File: src/rtl/tone_osc_pkg.sv
// tone_osc_pkg: shared constants and types for the tone oscillator bank.
//   CNT_W_DEF  - default period/high-time counter width (50 MHz down to 1 Hz)
//   MIN_PERIOD - shortest period that produces a waveform; shorter is silent
//   tone_cfg_t - {period, high} record at the default width
package tone_osc_pkg;

    localparam int CNT_W_DEF  = 26;
    localparam int MIN_PERIOD = 2;

    typedef struct packed {
        logic [CNT_W_DEF-1:0] period;
        logic [CNT_W_DEF-1:0] high;
    } tone_cfg_t;

endpackage

File: src/rtl/tone_osc_channel.sv
// tone_osc_channel: one square/PWM voice.
// Holds the phase counter, active and shadow {period, high} registers and the
// pending flag. Shadow values move to active when the period wraps, when the
// channel is not running, or on a sync pulse.
// Ports:
//   clock, clr     - clock, async active-high reset
//   en             - run enable
//   sync           - hard sync: restart phase, no tick (tied low when unused)
//   wr_act         - load active regs now and restart phase
//   wr_sh          - load shadow regs and mark pending
//   wr_period/high - write data
//   pend           - shadow holds an uncommitted value
//   osc_out        - registered oscillator output
//   period_tick    - registered pulse marking the last output cycle of a period
module tone_osc_channel
    import tone_osc_pkg::*;
#(
    parameter int CNT_W = CNT_W_DEF
) (
    input  logic             clock,
    input  logic             clr,
    input  logic             en,
    input  logic             sync,
    input  logic             wr_act,
    input  logic             wr_sh,
    input  logic [CNT_W-1:0] wr_period,
    input  logic [CNT_W-1:0] wr_high,
    output logic             pend,
    output logic             osc_out,
    output logic             period_tick
);

    typedef struct packed {
        logic [CNT_W-1:0] period;
        logic [CNT_W-1:0] high;
    } cfg_t;

    cfg_t             act;
    cfg_t             sh;
    logic [CNT_W-1:0] cnt;
    logic [CNT_W-1:0] cnt_d;
    logic             run;
    logic             wrap;
    logic             restart;
    logic             commit;

    always_comb begin
        run     = en && (act.period >= CNT_W'(MIN_PERIOD));
        // >= rather than == so a stray count above the period still wraps
        wrap    = run && (cnt >= act.period - CNT_W'(1));
        restart = !run || sync || wrap;
        commit  = pend && restart;
        cnt_d   = cnt + CNT_W'(1);
        if (wr_act || restart)
            cnt_d = '0;
    end

    always_ff @(posedge clock or posedge clr) begin
        if (clr) begin
            cnt         <= '0;
            act         <= '0;
            sh          <= '0;
            pend        <= 1'b0;
            osc_out     <= 1'b0;
            period_tick <= 1'b0;
        end else begin
            cnt <= cnt_d;
            // a direct write wins over a commit landing on the same cycle
            if (wr_act) begin
                act.period <= wr_period;
                act.high   <= wr_high;
            end else if (commit) begin
                act  <= sh;
                pend <= 1'b0;
            end
            if (wr_sh) begin
                sh.period <= wr_period;
                sh.high   <= wr_high;
                pend      <= 1'b1;
            end
            // both outputs reflect the previous count, so the tick lines up
            // with the last output cycle of the period
            osc_out     <= run && (cnt < act.high);
            period_tick <= wrap && !sync;
        end
    end

endmodule

File: src/rtl/tone_osc_bank.sv
// tone_osc_bank: CHANNELS independent programmable square/PWM oscillators.
// Optional build macro TONE_OSC_BANK_SYNC_EN adds sync_in (per-channel hard
// sync); without it the port is absent and sync is never asserted.
// Ports:
//   clock, clr          - clock, async active-high reset
//   wr_valid/wr_ready   - write handshake; ready is low while target is pending
//   wr_ch               - target channel; out-of-range writes are dropped
//   wr_period, wr_high  - period and high-time in clock cycles
//   wr_now              - 1: load active and restart; 0: commit at period end
//   ch_en               - per-channel run enable
//   sync_in             - (TONE_OSC_BANK_SYNC_EN only) hard-sync pulses
//   osc_out             - oscillator outputs
//   period_tick         - one pulse per period per channel
module tone_osc_bank
    import tone_osc_pkg::*;
#(
    parameter  int CHANNELS = 4,
    parameter  int CNT_W    = CNT_W_DEF,
    localparam int CH_W     = (CHANNELS > 1) ? $clog2(CHANNELS) : 1
) (
    input  logic                clock,
    input  logic                clr,
    input  logic                wr_valid,
    output logic                wr_ready,
    input  logic [CH_W-1:0]     wr_ch,
    input  logic [CNT_W-1:0]    wr_period,
    input  logic [CNT_W-1:0]    wr_high,
    input  logic                wr_now,
    input  logic [CHANNELS-1:0] ch_en,
`ifdef TONE_OSC_BANK_SYNC_EN
    input  logic [CHANNELS-1:0] sync_in,
`endif
    output logic [CHANNELS-1:0] osc_out,
    output logic [CHANNELS-1:0] period_tick
);

    localparam int PAD = 1 << CH_W;

    logic [CHANNELS-1:0] pend;
    logic [PAD-1:0]      pend_pad;
    logic [CHANNELS-1:0] sync_vec;
    logic                accept;

`ifdef TONE_OSC_BANK_SYNC_EN
    assign sync_vec = sync_in;
`else
    assign sync_vec = '0;
`endif

    // Padding makes out-of-range channels read as not pending, so they are
    // always ready; no channel decodes them, so the write is dropped.
    assign pend_pad = PAD'(pend);
    assign wr_ready = ~pend_pad[wr_ch];
    assign accept   = wr_valid && wr_ready;

    for (genvar i = 0; i < CHANNELS; i++) begin : g_ch
        logic sel;
        assign sel = accept && (wr_ch == CH_W'(i));

        tone_osc_channel #(.CNT_W(CNT_W)) u_ch (
            .clock       (clock),
            .clr         (clr),
            .en          (ch_en[i]),
            .sync        (sync_vec[i]),
            .wr_act      (sel && wr_now),
            .wr_sh       (sel && !wr_now),
            .wr_period   (wr_period),
            .wr_high     (wr_high),
            .pend        (pend[i]),
            .osc_out     (osc_out[i]),
            .period_tick (period_tick[i])
        );
    end

endmodule

File: config.mk
export PLATFORM = asap7
export DESIGN_NAME = tone_osc_bank
export DESIGN_NICKNAME = d
export VERILOG_FILES = /design/src/rtl/tone_osc_pkg.sv /design/src/rtl/tone_osc_channel.sv /design/src/rtl/tone_osc_bank.sv
export SDC_FILE = /design/constraint.sdc
export NUM_CORES = 1
export LEC_CHECK = 0
export BUFFER_PORTS_ARGS = -buffer_cell BUFx2_ASAP7_75t_R
export CORE_ASPECT_RATIO = 0.9
export CORE_UTILIZATION = 69
export CORNER = WC
export DETAILED_ROUTE_END_ITERATION = 6
export GPL_TIMING_DRIVEN = 0
export PLACE_DENSITY = 0.91
export SLEW_MARGIN = 40
export SYNTH_ARGS = -nofsm -noshare
export SYNTH_HDL_FRONTEND = slang
export SYNTH_SLANG_ARGS = --single-unit
export TNS_END_PERCENT = 10
File: constraint.sdc
# times in ps, capacitances in fF
create_clock -name clock -period 5090 [get_ports clock]
set_input_delay 0 -clock clock [delete_from_list [all_inputs] [get_ports clock]]
set_output_delay 0 -clock clock [all_outputs]
set_load 2 [all_outputs]
==> metrics, run 1 <==
status complete, but fails checks; failing checks hold timing; main flop type after synthesis DFFASRHQNx1; Initial Utilization 69.8%; clk_skew 21.3 ps; first-pass GRT wire length 20.8 mm; P_leak 6260 nW; crit path DAT 1072 ps; final slew viol count 0; cell area after layout 596 µm²; worst reg2reg path depth 12; Worst setup EP type register; post-CTS resize count 0; CTS max path bufs 3; syn avg cell area 0.135 µm²; post-synthesis cell area 525 µm²; Flop pwr share 42.7%; Residual DRC 0; H-tree levels 1; grt ovf 0; sequential share of the synthesized area 38.4%; Power Density 513 mW/mm²; Critical Path Start g_ch[3].u_ch.act[28]; Core Region 752 µm²; combinational power share 33.1%; Distinct cells, synth 43; FILL cells 3283; Clock Latency Late Sink 159 ps; Placed Area 563 µm²; port bufs 17; DIE HEIGHT 28.2 µm; TNS Setup 0 ps; HP Class input port to register; r2r endpoint g_ch[3].u_ch.act[25]; Iteration-0 DRC Markers 1239; Crit Path Category register to register; M4 Wirelength 2.55 mm; overall power 305 µW; max frequency 1.06 GHz; Hold Slack -1.28 ps; pin count of the biggest net entering global routing 27; drt pass-1 iters 5; Sw Ratio 33.2%; vias per inst 8.55; # IOs 71; crit path capture g_ch[3].u_ch.act[25]; Req. time, crit path 5215 ps; async set or reset register ratio after synthesis 100%; Die X 31.1 µm; via count 42.9k; Area growth, synth to finish 13.6%; DRT Wirelength 14.0 mm; TritonCTS Buffers 30; area leader, netlist DFFASRHQNx1; Final Core Density 79.3%; Max-Cap Viols 0; cell count after synthesis 3881; wire per inst 2.78 µm; Placer Congestion 0.633; unrepaired setup endpoints after global routing no; Max FO, Critical Path 10; Hold Vio Cnt, Final 1; synth top area cells DFFASRHQNx1, NAND2x1, AO21x1; final setup fails 0; CTS Root Cell BUFx8; Startpoint Class register; FP Rows 96; share of cells above drive strength 1 28.8%; Final ANT Viol Nets 0; total track usage 18.6%; nets 4823; top cell type's share of synthesized area 38.4%; reg2reg start g_ch[3].u_ch.act[28]; routed wire length on M3 6.78 mm; routed length on M2 3.85 mm; number of diodes 0; flops & latches, synth 532; CTS tree built; uppermost routed layer M7; clk slew on worst S/H paths 27 ps; max_slew headroom 48.7%; Sink Count 532; Psw 101 µW; clock share of power 24.2%; Tcrit/Tclk final 18.6%; cell internal pwr 198 µW; vias in the first global route 37.2k; worst slew pin tran 164 ps; Final min period 947 ps; R2R Setup Slk 4143 ps; Die ar. 875 µm²; detailed placement HPWL 9.18 mm; Worst IR Drop VDD 0.000393 V; Yosys Warn Count 1
==> synthesized netlist by cell type, types with 4 or more instances <==
cell and instances:
OA31x2 4, AO32x1 15, AOI22x1 16, NOR3x1 57, OR5x1 18, OAI22x1 17
AND5x1 29, AO221x1 131, AND4x1 95, AOI21x1 24, OR2x2 52, AOI221x1 6
OAI21x1 94, AO222x2 6, OA22x2 10, BUFx3 9, AO22x1 74, OA211x2 40
NAND2x1 371, AND3x1 285, AO21x1 347, OA21x2 250, XOR2x2 36, XNOR2x2 106
AOI211x1 13, BUFx2 360, OR3x1 186, AO211x2 5, NOR2x1 251, AND2x2 76
NAND3x1 14, MAJx2 40, DFFASRHQNx1 532, INVx1 274, OR4x1 24
==> cells by family after synthesis <==
family,count (synthesis),share of synthesized area (%)
and+or+nand+nor,1458,25.9
AOI/OAI and AO/OA,1062,22.8
other,1,0.00834
xor gates and xnor gates,144,4.41
buffers and inverters,644,7.45
adders and majority gates,40,1.00
DFF,532,38.4
==> timing repair <==
action	4_1_cts	5_1_grt
setup buffers	0	0
hold buffers	275	0
hold endpoints to repair	731	0
==> routing by layer <==
metal | vias up | global-route usage [%]
M7 | - | 0.0637
M6 | 4 | 0.289
M5 | 28 | 5.64
M4 | 571 | 6.21
M3 | 4730 | 37.8
M2 | 22800 | 42.1
M1 | 14800 | -
==> critical path: stages, from the launching register on <==
cell and delay [ps]:
DFFASRHQNx1 87, BUFx2 52, AND5x1 109, AND4x1 84
AND5x1 69, XNOR2x2 65, AO22x1 51, OR4x1 74
OA31x2 67, NAND2x1 41, AO21x1 78, BUFx2 71
AO221x1 58
==> power groups by stage <==
stage | registers, mW | logic (mW) | clock network (mW)
floorplan | 0.131 | 0.0820 | 0
global placement | 0.135 | 0.0894 | 0
detailed placement | 0.131 | 0.0925 | 0
CTS | 0.129 | 0.0980 | 0.0728
global route | 0.131 | 0.104 | 0.0759
finish | 0.131 | 0.101 | 0.0739
==> registers in the layout, indices dropped and copies added (netlist names) <==
register and cells:
g_ch.u_ch.act 208, g_ch.u_ch.cnt 104, g_ch.u_ch.osc_out 4, g_ch.u_ch.pend 4, g_ch.u_ch.period_tick 4, g_ch.u_ch.sh 208
==> layout make-up <==
cell class | instances | area, µm² | area share (%)
inverter | 275 | 12.1 | 2.03
sequential | 532 | 202 | 33.9
clock buffer | 42 | 11.2 | 1.88
tie | 532 | 23.3 | 3.91
clock inverter | 13 | 1.66 | 0.279
timing repair buffer | 317 | 28.0 | 4.69
multi-input combinational | 2704 | 284 | 47.6
tap | 241 | 7.03 | 1.18
buffer | 369 | 27.0 | 4.54
==> cells in the final DEF (no fill, tap or decap), types with 36 or more instances in the layout <==
cell / count
AND3x1: 285
AND2x2: 76
AO22x1: 74
AND4x1: 95
OA21x2: 250
OA211x2: 40
OAI21x1: 94
MAJx2: 40
INVx1: 273
OR3x1: 186
DFFASRHQNx1: 532
NOR2x1: 251
NOR3x1: 57
BUFx2: 654
XOR2x2: 36
AO221x1: 131
NAND2x1: 371
XNOR2x2: 106
OR2x2: 52
TIEHIx1: 532
AO21x1: 347
==> per-stage QoR <==
stage               setup slack [ps]  std cells  hold slack [ps]
finish                          4143       5025            -1.28
detailed placement              4177       4695             21.9
global route                    4127       5025             1.53
CTS                             4171       5025            0.956
floorplan                       2474       4412             23.2
global placement                1791       4670             65.5
==> how the worst min path moves through the flow <==
stage / from / to / cells after the start
6_report: wr_high[22] / g_ch[2].u_ch.sh[22] / 5
5_1_grt: wr_period[11] / g_ch[2].u_ch.sh[37] / 5
4_1_cts: wr_period[11] / g_ch[2].u_ch.sh[37] / 5
3_5_place_dp: clr / g_ch[0].u_ch.sh[14] / 2
3_3_place_gp: wr_high[0] / g_ch[0].u_ch.sh[0] / 2
2_1_floorplan: ch_en[1] / g_ch[1].u_ch.period_tick / 2
(Power assumes the default switching activity.)
==> run 2, diff against run 1 <==
--- a/config.mk
+++ b/config.mk
@@ -7,11 +7,11 @@
 export LEC_CHECK = 0
 export BUFFER_PORTS_ARGS = -buffer_cell BUFx2_ASAP7_75t_R
 export CORE_ASPECT_RATIO = 0.9
-export CORE_UTILIZATION = 69
+export CORE_UTILIZATION = 64
 export CORNER = WC
 export DETAILED_ROUTE_END_ITERATION = 6
 export GPL_TIMING_DRIVEN = 0
-export PLACE_DENSITY = 0.91
+export PLACE_DENSITY = 0.85
 export SLEW_MARGIN = 40
 export SYNTH_ARGS = -nofsm -noshare
 export SYNTH_HDL_FRONTEND = slang
==> constraint.sdc (replaced) <==
# times in ps, capacitances in fF
create_clock -name clock -period 985 [get_ports clock]
set_input_delay 0 -clock clock [delete_from_list [all_inputs] [get_ports clock]]
set_output_delay 0 -clock clock [all_outputs]
set_load 2 [all_outputs]
==> metrics, run 2 (synthesis gave the netlist of run 1 again) <==
Req. time, crit path 1109 ps (was 5215 ps); wire per inst 2.68 µm (was 2.78 µm); Hold Crit Depth 6 (was 5); HP Start wr_high[10] (was wr_high[22]); final slew viol count 0 (unchanged); crit path DAT 1055 ps (was 1072 ps); Slowest-stage cell, CP DFFASRHQNx1 (was AND5x1); CTS tree built (unchanged); Residual DRC 0 (unchanged); # IOs 71 (unchanged); FILL cells 3977 (was 3283); HP Class input port to register (unchanged); via count 41.9k (was 42.9k); clk_skew 24.5 ps (was 21.3 ps); drt pass-1 iters 5 (unchanged); clk slew on worst S/H paths 28 ps (was 27 ps); routed wire length on M3 6.46 mm (was 6.78 mm); number of diodes 0 (unchanged); Placed Area 561 µm² (was 563 µm²); worst slew pin tran 174 ps (was 164 ps); Tcrit/Tclk final 94.5% (was 18.6%); Crit Path Category register to register (unchanged); Power Density 2590 mW/mm² (was 513 mW/mm²); cell area after layout 594 µm² (was 596 µm²); P_leak 6210 nW (was 6260 nW); Hold Slack 7.85 ps (was -1.28 ps); Worst setup EP type register (unchanged); FP Rows 100 (was 96); Max stage delay on crit path 122 ps (was 109 ps); detailed placement HPWL 9.12 mm (was 9.18 mm); max frequency 1.07 GHz (was 1.06 GHz); CTS max path bufs 3 (unchanged); commonest non-fill, non-tap cell in the layout BUFx2 (unchanged); Hold Vio Cnt, Final 0 (was 1); CTS Root Cell BUFx8 (unchanged); commonest cells after routing, fill and taps aside BUFx2, DFFASRHQNx1, TIEHIx1, NAND2x1, AO21x1 (unchanged); final setup fails 0 (unchanged); Sink Count 532 (unchanged); Buf/Inv on CP 4 (was 2); max_slew headroom 45.7% (was 48.7%); DIE HEIGHT 29.2 µm (was 28.2 µm); Placer Congestion 0.611 (was 0.633); unrepaired setup endpoints after global routing no (unchanged); Max FO, Critical Path 10 (unchanged); grt ovf 0 (unchanged); vias in the first global route 36.2k (was 37.2k); post-CTS resize count 0 (unchanged); crit-path cells AND4x1 > BUFx2 > AND3x1 > BUFx2 > AND3x1 > XNOR2x2 > OA211x2 > OR4x1 > OR2x2 > OA22x2 > BUFx2 > NAND2x1 > BUFx2 > AO22x1 (was BUFx2 > AND5x1 > AND4x1 > AND5x1 > XNOR2x2 > AO22x1 > OR4x1 > OA31x2 > NAND2x1 > AO21x1 > BUFx2 > AO221x1); Clock Latency Late Sink 163 ps (was 159 ps); nets 4810 (was 4823); vias per inst 8.35 (was 8.55); total track usage 16.7% (was 18.6%); CP top delay family simple AND/OR/NAND/NOR gates (unchanged); CTS Hold Bufs 277 (was 275); Startpoint Class register (unchanged); first-pass GRT wire length 20.1 mm (was 20.8 mm); Core Region 814 µm² (was 752 µm²); port bufs 17 (unchanged); pin count of the biggest net entering global routing 62 (was 27); share of cells above drive strength 1 28.6% (was 28.8%); Worst IR Drop VDD 0.00155 V (was 0.000393 V); Final ANT Viol Nets 0 (unchanged); Area growth, synth to finish 13.2% (was 13.6%); Final min period 931 ps (was 947 ps); H-tree levels 1 (unchanged); routed length on M2 3.96 mm (was 3.85 mm); uppermost routed layer M7 (unchanged); top flop regs g_ch.u_ch.act x208, g_ch.u_ch.sh x208, g_ch.u_ch.cnt x104 (unchanged); CP most frequent cell BUFx2; reg2reg start g_ch[2].u_ch.act[26] (was g_ch[3].u_ch.act[28]); Post-CTS Setup Repair Bufs 0 (unchanged); DRT Wirelength 13.5 mm (was 14.0 mm); Max-Cap Viols 0 (unchanged); TritonCTS Buffers 30 (unchanged); Die ar. 938 µm² (was 875 µm²); Hold Path Sink g_ch[0].u_ch.sh[10] (was g_ch[2].u_ch.sh[22]); R2R Setup Slk 54 ps (was 4143 ps); r2r endpoint g_ch[2].u_ch.act[7] (was g_ch[3].u_ch.act[25]); Die X 32.2 µm (was 31.1 µm); Initial Utilization 64.5% (was 69.8%); M4 Wirelength 2.37 mm (was 2.55 mm); status finished clean (was complete, but fails checks); Iteration-0 DRC Markers 1280 (was 1239); worst reg2reg path depth 14 (was 12)
run 2: changes by cell type in the layout (fill, tap and decap cells not counted), sizes merged:
cell / previous run / this run
BUF: 728 / 717
INV: 286 / 284
run 2: area by class of cell:
cell class	count	area [µm²]	area share, %
multi-input cells	2704	284	47.8
flip-flops and latches	532	202	34.0
plain buffers	369	27.0	4.55
repair buffers	304	25.6	4.31
tie cells	532	23.3	3.92
inverters	275	12.2	2.05
clock buffers	44	11.4	1.92
well taps	251	7.32	1.23
clock inverters	11	1.46	0.246
run 2: worst max path at each step:
stage / cells after the start / from / to
final: 14 / g_ch[2].u_ch.act[26] / g_ch[2].u_ch.act[7]
after detailed placement: 14 / g_ch[2].u_ch.act[26] / g_ch[2].u_ch.act[7]
after floorplan: 1 / clr / g_ch[0].u_ch.act[0]
after global routing: 14 / g_ch[2].u_ch.act[26] / g_ch[2].u_ch.act[7]
after CTS: 14 / g_ch[2].u_ch.act[26] / g_ch[2].u_ch.act[30]
after global placement: 2 / clr / g_ch[1].u_ch.cnt[20]
run 2: worst register-to-register path: stages, from the launching register on:
cell,delay (ps)
DFFASRHQNx1,122
AND4x1,60
BUFx2,48
AND3x1,44
BUFx2,48
AND3x1,62
XNOR2x2,61
OA211x2,52
OR4x1,74
OR2x2,48
OA22x2,40
BUFx2,48
NAND2x1,72
BUFx2,71
AO22x1,49
run 2: routing by layer:
metal  GRT usage [%]  vias to the layer above
M6                 0                        4
M1                 -                    14800
M7             0.165                        -
M2              39.6                    22600
M4              4.98                      444
M5              4.65                       31
M3              33.2                     4094
run 2: stage by stage:
step / power [mW] / cells / util (%) / setup slack, ps / TNS [ps]
6_report: 1.54 / 5022 / 73.0 / 54.2 / 0
5_1_grt: 1.58 / 5022 / 73.0 / 46.6 / 0
3_5_place_dp: 1.13 / 4690 / 68.9 / 81.6 / 0
2_1_floorplan: 1.07 / 4412 / - / 130 / 0
4_1_cts: 1.52 / 5022 / 73.0 / 72.2 / 0
3_3_place_gp: 1.12 / 4680 / 68.4 / -173 / -72791
run 2: power breakdown:
| group | switching [mW] | internal, mW |
|---|---|---|
| clock | 0.182 | 0.196 |
| combinational | 0.231 | 0.260 |
| sequential | 0.0980 | 0.567 |
| total | 0.511 | 1.02 |
